[config.mk]
export PLATFORM = asap7
export DESIGN_NAME = scanline_fill
export DESIGN_NICKNAME = d
export VERILOG_FILES = /design/src/rtl/defines_package.sv /design/src/rtl/bbox_calc.sv /design/src/rtl/scanline_fill.sv
export SDC_FILE = /design/constraint.sdc
export NUM_CORES = 1
export LEC_CHECK = 0
export BUFFER_PORTS_ARGS = -buffer_cell BUFx2_ASAP7_75t_R
export CAP_MARGIN = 20
export CORE_AREA = 1 1 20.1 20.3
export CORNER = WC
export DETAILED_ROUTE_END_ITERATION = 10
export DIE_AREA = 0 0 21.1 21.3
export GPL_TIMING_DRIVEN = 0
export PLACE_DENSITY = 0.87
export SLEW_MARGIN = 20
export SYNTH_ARGS = -nofsm -noshare
export SYNTH_HDL_FRONTEND = slang
export SYNTH_SLANG_ARGS = --single-unit
[constraint.sdc]
# times in ps, capacitances in fF
create_clock -name clk -period 1440 [get_ports clk]
set_input_delay 72 -clock clk [delete_from_list [all_inputs] [get_ports clk]]
set_output_delay 72 -clock clk [all_outputs]
set_load 0.5 [all_outputs]
[src/rtl/defines_package.sv]
// Shared screen geometry, pixel/vertex payload types and FSM encoding for the scanline filler.
package defines_package;

  localparam int unsigned SCREEN_W   = 640;
  localparam int unsigned SCREEN_H   = 480;
  localparam int unsigned ADDR_BITS  = 19;
  localparam int unsigned COORD_BITS = 11;
  localparam int unsigned X_BITS     = COORD_BITS - 1;
  localparam int unsigned Y_BITS     = 9;

  typedef struct packed {
    logic signed [COORD_BITS-1:0] x;
    logic signed [COORD_BITS-1:0] y;
  } Point2D;

  typedef struct packed {
    Point2D v0;
    Point2D v1;
    Point2D v2;
  } Triangle2D;

  typedef struct packed {
    logic [7:0] r;
    logic [7:0] g;
    logic [7:0] b;
  } Color;

  typedef enum logic [2:0] {
    IDLE,
    BBOX,
    SCAN_L,
    SCAN_R,
    FILL,
    NEXT_ROW,
    DONE
  } fill_state_e;

  // Linear pixel address y*SCREEN_W+x.
  function automatic logic [ADDR_BITS-1:0] pixel_addr(input logic [X_BITS-1:0] x,
                                                      input logic [Y_BITS-1:0] y);
    return ADDR_BITS'(y) * ADDR_BITS'(SCREEN_W) + ADDR_BITS'(x);
  endfunction

  // Negative coordinates clamp to 0, large ones to hi.
  function automatic logic [X_BITS-1:0] clamp_coord(input logic signed [COORD_BITS-1:0] v,
                                                    input logic [X_BITS-1:0]            hi);
    if (v[COORD_BITS-1]) return '0;
    if (v[X_BITS-1:0] > hi) return hi;
    return v[X_BITS-1:0];
  endfunction

endpackage

[src/rtl/bbox_calc.sv]
// Combinational bounding box of a triangle, clamped to the visible screen.
module bbox_calc
  import defines_package::*;
(
  input  Triangle2D          tgl_i,
  output logic [X_BITS-1:0]  xmin_o,
  output logic [X_BITS-1:0]  xmax_o,
  output logic [Y_BITS-1:0]  ymin_o,
  output logic [Y_BITS-1:0]  ymax_o
);

  function automatic logic signed [COORD_BITS-1:0] min3(input logic signed [COORD_BITS-1:0] a,
                                                       input logic signed [COORD_BITS-1:0] b,
                                                       input logic signed [COORD_BITS-1:0] c);
    logic signed [COORD_BITS-1:0] m;
    m = (a < b) ? a : b;
    return (m < c) ? m : c;
  endfunction

  function automatic logic signed [COORD_BITS-1:0] max3(input logic signed [COORD_BITS-1:0] a,
                                                       input logic signed [COORD_BITS-1:0] b,
                                                       input logic signed [COORD_BITS-1:0] c);
    logic signed [COORD_BITS-1:0] m;
    m = (a > b) ? a : b;
    return (m > c) ? m : c;
  endfunction

  always_comb begin
    xmin_o = clamp_coord(min3(tgl_i.v0.x, tgl_i.v1.x, tgl_i.v2.x), X_BITS'(SCREEN_W - 1));
    xmax_o = clamp_coord(max3(tgl_i.v0.x, tgl_i.v1.x, tgl_i.v2.x), X_BITS'(SCREEN_W - 1));
    ymin_o = Y_BITS'(clamp_coord(min3(tgl_i.v0.y, tgl_i.v1.y, tgl_i.v2.y), X_BITS'(SCREEN_H - 1)));
    ymax_o = Y_BITS'(clamp_coord(max3(tgl_i.v0.y, tgl_i.v1.y, tgl_i.v2.y), X_BITS'(SCREEN_H - 1)));
  end

endmodule

[src/rtl/scanline_fill.sv]
// Fills a wireframe triangle row by row: find leftmost and rightmost outline bits, then write the span.
module scanline_fill
  import defines_package::*;
(
  input  logic                 clk,
  input  logic                 n_rst,
  input  logic                 start,
  input  Triangle2D            i_triangle,
  input  Color                 i_color,
  output logic                 wf_ren,
  output logic [ADDR_BITS-1:0] wf_addr,
  input  logic                 wf_rdata,
  output logic                 fb_we,
  output logic [ADDR_BITS-1:0] fb_addr,
  output Color                 fb_wdata,
  output logic                 busy,
  output logic                 done
);

  fill_state_e          state_q, state_d;
  Triangle2D            tgl_q, tgl_d;
  Color                 color_q, color_d, fb_wdata_q, fb_wdata_d;
  logic [X_BITS-1:0]    xmin_q, xmin_d, xmax_q, xmax_d, x_q, x_d;
  logic [X_BITS-1:0]    req_x_q, req_x_d, rd_x_q, rd_x_d, l_q, l_d, r_q, r_d;
  logic [Y_BITS-1:0]    ymax_q, ymax_d, y_q, y_d;
  logic                 issuing_q, issuing_d, rd_vld_q, rd_vld_d;
  logic                 wf_ren_q, wf_ren_d, fb_we_q, fb_we_d, busy_q, busy_d, done_q, done_d;
  logic [ADDR_BITS-1:0] wf_addr_q, wf_addr_d, fb_addr_q, fb_addr_d;
  logic [X_BITS-1:0]    bb_xmin, bb_xmax;
  logic [Y_BITS-1:0]    bb_ymin, bb_ymax;

  bbox_calc u_bbox (
    .tgl_i  (tgl_q),
    .xmin_o (bb_xmin),
    .xmax_o (bb_xmax),
    .ymin_o (bb_ymin),
    .ymax_o (bb_ymax)
  );

  // Read requests are tagged with their x; the SRAM answers one cycle after wf_ren.
  always_comb begin
    state_d    = state_q;
    tgl_d      = tgl_q;
    color_d    = color_q;
    xmin_d     = xmin_q;
    xmax_d     = xmax_q;
    ymax_d     = ymax_q;
    x_d        = x_q;
    y_d        = y_q;
    l_d        = l_q;
    r_d        = r_q;
    issuing_d  = issuing_q;
    req_x_d    = x_q;
    rd_vld_d   = wf_ren_q;
    rd_x_d     = req_x_q;
    wf_ren_d   = 1'b0;
    wf_addr_d  = wf_addr_q;
    fb_we_d    = 1'b0;
    fb_addr_d  = fb_addr_q;
    fb_wdata_d = fb_wdata_q;
    case (state_q)
      IDLE: begin
        if (start) begin
          tgl_d   = i_triangle;
          color_d = i_color;
          state_d = BBOX;
        end
      end
      BBOX: begin
        xmin_d    = bb_xmin;
        xmax_d    = bb_xmax;
        ymax_d    = bb_ymax;
        y_d       = bb_ymin;
        x_d       = bb_xmin;
        issuing_d = 1'b1;
        state_d   = SCAN_L;
      end
      SCAN_L: begin
        if (issuing_q) begin
          wf_ren_d  = 1'b1;
          wf_addr_d = pixel_addr(x_q, y_q);
          if (x_q == xmax_q) issuing_d = 1'b0;
          else               x_d       = x_q + 1'b1;
        end
        if (rd_vld_q && wf_rdata) begin
          // Leftmost hit found: drop any reads still in flight.
          l_d       = rd_x_q;
          x_d       = xmax_q;
          issuing_d = 1'b1;
          wf_ren_d  = 1'b0;
          rd_vld_d  = 1'b0;
          state_d   = SCAN_R;
        end else if (!issuing_q && !wf_ren_q) begin
          state_d = NEXT_ROW;
        end
      end
      SCAN_R: begin
        if (issuing_q) begin
          wf_ren_d  = 1'b1;
          wf_addr_d = pixel_addr(x_q, y_q);
          if (x_q == l_q) issuing_d = 1'b0;
          else            x_d       = x_q - 1'b1;
        end
        if (rd_vld_q && wf_rdata) begin
          r_d       = rd_x_q;
          x_d       = l_q;
          issuing_d = 1'b0;
          wf_ren_d  = 1'b0;
          rd_vld_d  = 1'b0;
          state_d   = FILL;
        end else if (!issuing_q && !wf_ren_q) begin
          r_d     = l_q;
          x_d     = l_q;
          state_d = FILL;
        end
      end
      FILL: begin
        fb_we_d    = 1'b1;
        fb_addr_d  = pixel_addr(x_q, y_q);
        fb_wdata_d = color_q;
        if (x_q == r_q) state_d = NEXT_ROW;
        else            x_d     = x_q + 1'b1;
      end
      NEXT_ROW: begin
        if (y_q >= ymax_q) begin
          state_d = DONE;
        end else begin
          y_d       = y_q + 1'b1;
          x_d       = xmin_q;
          issuing_d = 1'b1;
          state_d   = SCAN_L;
        end
      end
      DONE:    state_d = IDLE;
      default: state_d = IDLE;
    endcase
    busy_d = (state_d != IDLE);
    done_d = (state_d == DONE);
  end

  always_ff @(posedge clk or negedge n_rst) begin
    if (!n_rst) begin
      state_q    <= IDLE;
      tgl_q      <= '0;
      color_q    <= '0;
      xmin_q     <= '0;
      xmax_q     <= '0;
      ymax_q     <= '0;
      x_q        <= '0;
      y_q        <= '0;
      l_q        <= '0;
      r_q        <= '0;
      req_x_q    <= '0;
      rd_x_q     <= '0;
      issuing_q  <= 1'b0;
      rd_vld_q   <= 1'b0;
      wf_ren_q   <= 1'b0;
      wf_addr_q  <= '0;
      fb_we_q    <= 1'b0;
      fb_addr_q  <= '0;
      fb_wdata_q <= '0;
      busy_q     <= 1'b0;
      done_q     <= 1'b0;
    end else begin
      state_q    <= state_d;
      tgl_q      <= tgl_d;
      color_q    <= color_d;
      xmin_q     <= xmin_d;
      xmax_q     <= xmax_d;
      ymax_q     <= ymax_d;
      x_q        <= x_d;
      y_q        <= y_d;
      l_q        <= l_d;
      r_q        <= r_d;
      req_x_q    <= req_x_d;
      rd_x_q     <= rd_x_d;
      issuing_q  <= issuing_d;
      rd_vld_q   <= rd_vld_d;
      wf_ren_q   <= wf_ren_d;
      wf_addr_q  <= wf_addr_d;
      fb_we_q    <= fb_we_d;
      fb_addr_q  <= fb_addr_d;
      fb_wdata_q <= fb_wdata_d;
      busy_q     <= busy_d;
      done_q     <= done_d;
    end
  end

  assign wf_ren   = wf_ren_q;
  assign wf_addr  = wf_addr_q;
  assign fb_we    = fb_we_q;
  assign fb_addr  = fb_addr_q;
  assign fb_wdata = fb_wdata_q;
  assign busy     = busy_q;
  assign done     = done_q;

endmodule

# Word level (Yosys, flattened, before mapping)
# Index checks and enable logic that the tools add are counted.
[word_totals]
register_bits = 249
input_bits = 94
[classes]
add_sub_neg = 4
n_mul = 1
order_cmp = 13
eq_ne = 15
n_mux = 72
reduce_logical = 18
[ops]
columns = ["op", "n"]
rows = [
  ["$mux W10", 19],
  ["$mux W11", 8],
  ["$mux W9", 9],
  ["$pmux W10 S5", 1],
  ["$gt A11 B11 Y1", 4],
  ["$lt A11 B11 Y1", 4],
  ["$eq A10 B10 Y1", 3],
  ["$mux W1", 25],
  ["$mux W3", 7],
  ["$gt A10 B10 Y1 const B", 2],
  ["$gt A10 B9 Y1 const B", 2],
  ["$add A19 B10 Y19", 1],
  ["$pmux W3 S6", 1],
  ["$pmux W9 S2", 1],
  ["$mul A9 B3 Y12 const B", 1],
  ["$reduce_and A2 Y1", 6],
  ["$add A10 B1 Y10 const B", 1],
  ["$sub A10 B1 Y10 const B", 1],
  ["$add A9 B1 Y9 const B", 1],
  ["$eq A3 B3 Y1 const B", 3],
  ["$ge A9 B9 Y1", 1],
  ["$ne A4 B4 Y1 const B", 2],
  ["$reduce_and A7 Y1", 1],
  ["$eq A3 B2 Y1 const B", 2],
  ["other kinds (12)", 17],
]

# Longest topological paths before layout
# Gate-level depths: netlist of the first run.
[logic_depth]
ltp_word = 10
mapped_depth = 18
depth_no_buf = 17

# Hierarchy
# From an unflattened synthesis of the first run, not the netlist that was laid out.
[unflattened]
cells_unflattened = 1848
hier_area_um2 = 243.646
[modules_own_cells]
columns = ["mod", "instances", "cells_each", "area_per_inst_um2"]
rows = [
  ["scanline_fill", 1, 1288, 187.557],
  ["bbox_calc", 1, 560, 56.089],
]

# Worst setup path before layout of the first run
# No wires, ideal clock.
[synth_timing]
kind = "register to register"
start = "reg tgl_q[29] (netlist name)"
end = "reg ymax_q[5]"
setup_time_ps = 33.0
arrival_ps = 903.1
t_required_ps = 1407.0
setup_slack_ps = 503.9
path_stages_with_launch = 17
path_buffers = 2
synth_period_minus_slack_ps = 936.1
path_cell_list = "DFFASRHQNx1 XOR2x2 OR4x1 OR4x1 OR5x1 BUFx6f OA211x2 AOI21x1 XNOR2x2 AND5x2 AOI211x1 OAI21x1 NAND2x1 OAI21x1 AOI211x1 AO32x1 BUFx3"
[synth_between]
elab_chain_len = 9
[synth_rtl]
columns = ["item", "line_no", "text"]
rows = [
  ["start: declaration", "scanline_fill.sv:21", "Triangle2D tgl_q, tgl_d;"],
  ["start signal: assignment", "scanline_fill.sv:166", "tgl_q <= tgl_d;"],
  ["$gt A11 B11 Y1", "bbox_calc.sv:24", "m = (a > b) ? a : b;"],
  ["$mux W11 (*)", "bbox_calc.sv:24", ""],
  ["$gt A11 B11 Y1", "bbox_calc.sv:25", "return (m > c) ? m : c;"],
  ["$mux W11 (*)", "bbox_calc.sv:25", ""],
  ["$gt A10 B9 Y1", "defines_package.sv:48", "if (v[X_BITS-1:0] > hi) return hi;"],
  ["$mux W1 (2 in a row)", "defines_package.sv:48", ""],
  ["$mux W9", "defines_package.sv:49", "return v[X_BITS-1:0];"],
  ["$mux W9 (*)", "defines_package.sv:48", ""],
  ["end signal: assignment", "scanline_fill.sv:170", "ymax_q <= ymax_d;"],
  ["end: declaration", "scanline_fill.sv:25", "logic [Y_BITS-1:0] ymax_q, ymax_d, y_q, y_d;"],
]
# Mark *: on every way between the ends. The rest lies on a longest branch, timed or not. The select of a mux whose other input is x is not followed.
# A chain may end at the register's enable or synchronous reset.

# Worst setup path after layout of the first run
[layout_timing]
start = "reg tgl_q[54] (netlist name)"
end = "reg ymax_q[5]"
# The elaborated chain is that of the path after synthesis.

==> flow_metrics.env, run 1 <==
export IMPL_outcome="complete, no violations"
export IMPL_m2Wirelength_um=1770
export IMPL_drt_vias_per_instance=7.38
export IMPL_slew_viol_final=0
export IMPL_p_leak_nw=2790
export IMPL_ys_ff_latch=249
export IMPL_cts_tree="done"
export IMPL_cts_inserted_buffers=30
export IMPL_routed_wl_um=5530
export IMPL_reg2regPathDepth=17
export IMPL_clk_latency_ps=157
export IMPL_ys_types=42
export IMPL_ys_warn_count=1
export IMPL_switchingPower_w=0.000603
export IMPL_reg2reg_to="ymax_q[5]"
export IMPL_root_buffer="BUFx4"
export IMPL_max_slew_margin_pct=38.7
export IMPL_peakVddDrop_uv=1800
export IMPL_fin_crit_ps=1018
export IMPL_async_flop_share_pct=100
export IMPL_start_kind="flop"
export IMPL_tns_ps=0
export IMPL_syn_to_final_growth_pct=24.4
export IMPL_ant_nets=0
export IMPL_rsz0062_at_grt="no"
export IMPL_comb_power_share_pct=67.4
export IMPL_design_power_total_w=0.00145
export IMPL_die_w_um=21.1
export IMPL_grt_pass1_vias=17500
export IMPL_port_buffers=159
export IMPL_end_kind="flop"
export IMPL_route_m4_wl_um=732
export IMPL_worstPathRequired_ps=1559
export IMPL_cts_clk_slew_worst_paths_ps=25
export IMPL_finalHoldViolCount=0
export IMPL_dp_hpwl_um=3800
export IMPL_reg2reg_slack_ps=422
export IMPL_row_count=71
export IMPL_yosysTopAreaCell="DFFASRHQNx1"
export IMPL_dr_total_vias=19100
export IMPL_timing_rr_start="tgl_q[54]"
export IMPL_avgSynthCellArea_um2=0.137
export IMPL_seq_area_frac_synth_pct=40.5
export IMPL_worstPathArrival_ps=1137
export IMPL_synthesis_area_um2=233
export IMPL_fmax_ghz=0.982
export IMPL_setup_viol=0
export IMPL_crit_end="ymax_q[5]"
export IMPL_die_area_um2=449
export IMPL_h_tree_depth=1
export IMPL_drt_iter0_markers=538
export IMPL_worst_pin_slew_ps=196
export IMPL_grt_util_all_layers_pct=14.7
export IMPL_hp_class="in2reg"
export IMPL_cp_max_fo=10
export IMPL_crit_type="reg2reg"
export IMPL_wl_per_cell_um=2.14
export IMPL_core_region_area_um2=365
export IMPL_drt_pass1_iter_count=4
export IMPL_fin_crit_sh_pct=70.7
export IMPL_start_util_pct=63.7
export IMPL_clkPwrFrac_pct=9.8
export IMPL_cp_startpoint="tgl_q[54]"
export IMPL_drive_above_1_share_pct=40.0
export IMPL_overflow=0
export IMPL_clock_sinks=249
export IMPL_sw_frac_of_total_pct=41.5
export IMPL_route_m3_wl_um=2870
export IMPL_cap_violations=0
export IMPL_grt_pass1_wl_um=8840
export IMPL_syn_inst=1699
export IMPL_die_h_um=21.3
export IMPL_final_nets=2518
export IMPL_synth_top_area_share_pct=40.5
export IMPL_antenna_cells=0
export IMPL_fin_skew_ps=14.4
export IMPL_grt_max_degree=60
export IMPL_clock_path_buffers=3
export IMPL_synth_flop_cell="DFFASRHQNx1"
export IMPL_sequentialPowerShare_pct=22.8
export IMPL_remaining_drc_errors=0
export IMPL_power_density_nw_per_um2=5020
export IMPL_synth_top_cells_by_area="DFFASRHQNx1 (41%), AO21x1 (6.8%), NOR2x1 (5.3%), OA21x2 (5.0%), INVx1 (3.9%)"
export IMPL_globalplace_congestion=0.630
export IMPL_p_int_w=0.000848
export IMPL_synth_most_common_cell="DFFASRHQNx1"
export IMPL_ios=160
export IMPL_synth_common_cells="DFFASRHQNx1 (249), INVx1 (206), AO21x1 (181), NOR2x1 (142), OA21x2 (113)"
[through the flow]
step           cells  cell area [µm²]  hold slack, ps  util (%)  worst slack (ps)
3_3_place_gp    2248              259            67.6      71.0               448
5_1_grt         2582              290            5.21      79.3               385
3_5_place_dp    2252              261            68.0      71.5               438
4_1_cts         2582              290            5.51      79.3               427
2_1_floorplan   1947              244            43.8         -               504
6_report        2582              290            8.46      79.3               422
[layout make-up]
class,count,area (µm²)
Clock buffer,48,7.92
Sequential cell,249,94.4
Multi-Input combinational cell,1127,121
Inverter,206,9.01
Tie cell,249,10.9
Timing Repair Buffer,438,33.4
Fill cell,1588,75.7
Clock inverter,7,0.525
Buffer,116,8.81
Tap cell,142,4.14
[registers in the layout (all words and copies together) (netlist names), 3 cells and up]
name and cells:
color_q 24, xmax_q 10, fb_addr 19, y_q 9, l_q 10, rd_x_d 10
tgl_q 66, req_x_d 10, xmin_q 10, state_q 3, rd_x_q 10, wf_addr 19
r_q 10, ymax_q 9, fb_wdata 24
[power by group through the flow]
stage / sequential (W) / combinational, W / clock, W
after global routing: 0.000335 / 0.00102 / 0.000149
after floorplan: 0.000321 / 0.000798 / 0
after detailed placement: 0.000332 / 0.000916 / 0
after global placement: 0.000332 / 0.000900 / 0
final: 0.000331 / 0.000980 / 0.000143
after CTS: 0.000329 / 0.000962 / 0.000143
[worst max-delay path, cell delays in order (launching register included)]
cell and delay (ps):
DFFASRHQNx1 96, BUFx6f 41, XOR2x1 44, OR4x1 62, OR4x1 65, OR5x1 86, BUFx6f 43, OA211x2 56
AOI21x1 37, XNOR2x2 66, AND5x2 48, AOI211x1 44, OAI21x1 51, NAND2x1 34, OAI21x1 36, AOI211x1 86
AO32x1 55, BUFx3 26
[kinds of logic (layout without fill, tap and decap cells)]
kind of cell,Yosys count,in the layout,synth area share (%)
AOI/OAI and AO/OA,520,520,25.1
xor gates and xnor gates,79,79,5.45
adders and majority gates,21,21,1.40
buffers and inverters,322,815,7.65
DFF,249,249,40.5
other,1,249,0.0188
and+or+nand+nor,507,507,19.8
[layer usage]
metal	GRT usage, %	part of all wire, %	up-vias
M1	-	-	6937
M4	2.79	13	172
M7	0	0	-
M2	33.9	32	10200
M3	32.2	52	1727
M6	0	0.018	0
M5	2.75	2.8	2
[layout by cell type (no fill, tap or decap), drive strengths merged, types with 6 or more instances in the layout]
cell / instances
OA211: 29
OR3: 79
BUF: 602
FA: 7
OA22: 6
INV: 213
OR2: 46
AND3: 43
OR4: 14
NOR3: 6
AO22: 23
AO21: 181
OAI22: 13
AND2: 60
AO221: 30
XNOR2: 47
DFFASRHQN: 249
OR5: 6
OAI21: 32
TIEHI: 249
NAND2: 89
OA21: 113
AOI22: 21
AOI211: 8
AOI21: 33
NAND3: 7
AND4: 10
NOR2: 142
AO32: 9
XOR2: 32
MAJ: 14
[worst min-delay path by stage]
stage	from	end	slack [ps]	depth (start not counted)
after detailed placement	rd_x_d[9]	rd_x_q[9]	68	1
after global placement	rd_x_d[4]	rd_x_q[4]	68	1
after CTS	wf_rdata	rd_vld_q	6	4
final	wf_rdata	rd_vld_q	8	4
after global routing	wf_rdata	rd_vld_q	5	4
after floorplan	n_rst	busy	44	0
[repair_timing]
action	in CTS	in global routing
setup buffers	0	0
hold endpoints to repair	155	0
hold buffers	275	0
Note: power is estimated with default switching activity, not from simulation.
==> run 2: changes to the inputs <==
- ABC_AREA: unset -> 1
- CORE_AREA: 1 1 20.1 20.3 -> 1 1 21.6 21.8
- DIE_AREA: 0 0 21.1 21.3 -> 0 0 22.6 22.8
- PLACE_DENSITY: 0.87 -> 0.82
- clock period: 1440 -> 1060 ps (I/O delays scaled with it)
==> run 2 against run 1 <==
Effect of this change: die area grew 15%; count of clock-buffer cells in the layout up 2; critical path type unchanged; final cell count is 15% higher; highest routed layer unchanged; critical endpoint is now req_x_d[1]; global-route usage rose by 0.35 points; first-iteration DRC count is 3.5% lower; wire length rose by 17%; synthesized cell count increased by 16%.
==> flow_metrics.env, run 2 <==
export IMPL_outcome="complete, no violations"
export IMPL_crit_type="reg2reg"
export IMPL_syn_to_final_growth_pct=25.4
export IMPL_rsz0062_at_grt="no"
export IMPL_start_kind="flop"
export IMPL_final_nets=2891
export IMPL_drt_vias_per_instance=7.08
export IMPL_clock_sinks=249
export IMPL_fin_crit_ps=1009
export IMPL_seq_area_frac_synth_pct=37.1
export IMPL_max_slew_margin_pct=38.9
export IMPL_h_tree_depth=1
export IMPL_setup_viol=0
export IMPL_clock_path_buffers=3
export IMPL_globalplace_congestion=0.618
export IMPL_fillers=1857
export IMPL_syn_inst=1977
export IMPL_fmax_ghz=0.991
export IMPL_ys_warn_count=1
export IMPL_grt_pass1_wl_um=10200
export IMPL_grt_max_degree=61
export IMPL_cp_max_fo=10
export IMPL_wl_per_cell_um=2.19
export IMPL_synthesis_area_um2=254
export IMPL_grt_util_all_layers_pct=15.1
export IMPL_dp_cells=2540
export IMPL_drt_iter0_markers=519
export IMPL_die_h_um=22.8
export IMPL_dr_total_vias=21000
export IMPL_top_register="tgl_q"
export IMPL_hp_class="in2reg"
export IMPL_die_w_um=22.6
export IMPL_worstPathArrival_ps=1138
export IMPL_synth_flop_cell="DFFASRHQNx1"
export IMPL_fin_crit_sh_pct=95.2
export IMPL_slew_viol_final=0
export IMPL_port_buffers=159
export IMPL_fin_skew_ps=15.4
export IMPL_cts_tree="done"
export IMPL_avgSynthCellArea_um2=0.129
export IMPL_cts_clk_slew_worst_paths_ps=25
export IMPL_finalHoldViolCount=0
export IMPL_largest_reg_flops=66
export IMPL_drive_above_1_share_pct=31.7
export IMPL_die_area_um2=515
export IMPL_ys_types=45
export IMPL_final_common_cell="BUFx2"
export IMPL_remaining_drc_errors=0
export IMPL_synth_top_area_share_pct=37.1
export IMPL_ios=160
export IMPL_grt_pass1_vias=19600
export IMPL_root_buffer="BUFx4"
export IMPL_final_cell_mix="BUFx2 (621), NOR2x1 (318), INVx1 (277)"
export IMPL_ant_nets=0
export IMPL_dp_hpwl_um=4380
export IMPL_synth_most_common_cell="NOR2x1"
export IMPL_tns_ps=0
export IMPL_stdcell_count=2966
export IMPL_antenna_cells=0
export IMPL_row_count=76
export IMPL_worst_pin_slew_ps=196
export IMPL_synth_common_cells="NOR2x1 (318), INVx1 (277), DFFASRHQNx1 (249), AO21x1 (236), NAND2x1 (174)"
export IMPL_worstPathRequired_ps=1189
export IMPL_yosysTopAreaCell="DFFASRHQNx1"
export IMPL_clk_latency_ps=162
export IMPL_core_region_area_um2=422
export IMPL_cts_inserted_buffers=31
export IMPL_end_kind="flop"
export IMPL_async_flop_share_pct=100
export IMPL_ys_ff_latch=249
export IMPL_drt_pass1_iter_count=4
export IMPL_routed_wl_um=6480
export IMPL_synth_top_cells_by_area="DFFASRHQNx1 (37%), NOR2x1 (11%), AO21x1 (8.1%), NAND2x1 (6.0%), AOI21x1 (5.4%)"
export IMPL_start_util_pct=60.2
export IMPL_overflow=0
export IMPL_cap_violations=0
[run 2: cell types whose count changed in the layout (fill, tap and decap cells not counted), sizes merged, moves of 82 or more]
cell and delta:
AOI21 +85, NAND2 +94, OAI21 +84, OA21 -82
BUF +99, NOR2 +180
[run 2: metal layers]
metal,wire length (µm),up-vias,GRT usage [%]
M4,771,222,2.85
M3,3490,1773,33.9
M5,218,2,3.33
M6,2,0,0
M1,-,7720,-
M7,0,-,0
M2,2000,11300,33.0
[run 2: final timing paths]
kind | startpoint | end | slack (ps) | cells past startpoint
worst max-delay path | tgl_q[63] | req_x_d[1] | 51 | 22
worst min-delay path | wf_rdata | rd_vld_q | 19 | 6
worst max register to register | tgl_q[63] | req_x_d[1] | 51 | 22
worst min register to register | rd_x_d[1] | rd_x_q[1] | 62 | 1
max in group asynchronous | n_rst | rd_x_q[0] | 813 | 8
min in group asynchronous | n_rst | tgl_q[37] | 37 | 6
[run 2: area by class of cell]
cell class,count,area (µm²),area share (%)
clock buffers,50,8.40,2.63
well taps,152,4.43,1.39
clock inverters,7,0.642,0.201
flip-flops and latches,249,94.4,29.6
inverters,285,12.6,3.96
repair buffers,532,40.3,12.6
tie cells,249,10.9,3.42
multi-input cells,1323,137,43.0
plain buffers,119,9.94,3.12
[run 2: kinds of logic (layout without fill, tap and decap cells)]
kind of cell	Yosys count	count (layout)	synth area share (%)
and+or+nand+nor	669	669	24.8
AOI/OAI and AO/OA	577	577	24.3
buffers and inverters	404	993	8.88
DFF	249	249	37.1
xor gates and xnor gates	59	59	3.75
adders and majority gates	18	18	1.13
other	1	249	0.0172
[run 2: what timing repair did]
action | in CTS | in global routing
setup buffers | 0 | 2
hold endpoints to repair | 298 | 1
endpoints found under the setup margin | 0 | 1
hold buffers | 366 | 1
[run 2: per-stage QoR]
stage	setup slack, ps	instance area (µm²)	util (%)	hold slack, ps
after floorplan	163	265	-	24.8
after global placement	78.4	281	66.6	68.0
after detailed placement	64.3	283	67.0	68.7
after CTS	60.1	319	75.5	0.0833
after global routing	15.5	319	75.5	9.57
final	50.8	319	75.5	19.0
[run 2: worst max-delay path, cell delays in order, from the launching register on]
cell         delay [ps]
DFFASRHQNx1         131
INVx1                47
NOR2x1               35
NOR3x1               47
AO21x1               49
INVx1                20
NAND2x1              23
OAI21x1              55
NAND2x2              71
BUFx12f              48
NAND2x1              18
AND2x2               38
AOI21x1              25
NAND2x1              20
NOR2x1               27
OAI21x1              23
AOI21x1              61
INVx4                40
OAI21x1              37
OAI21x1              56
AOI21x1              45
NAND2x1              30
AOI21x1              21
Power of run 2 is not shown: default switching activity piles up to over one toggle a cycle in this logic, so the estimate is an artifact.
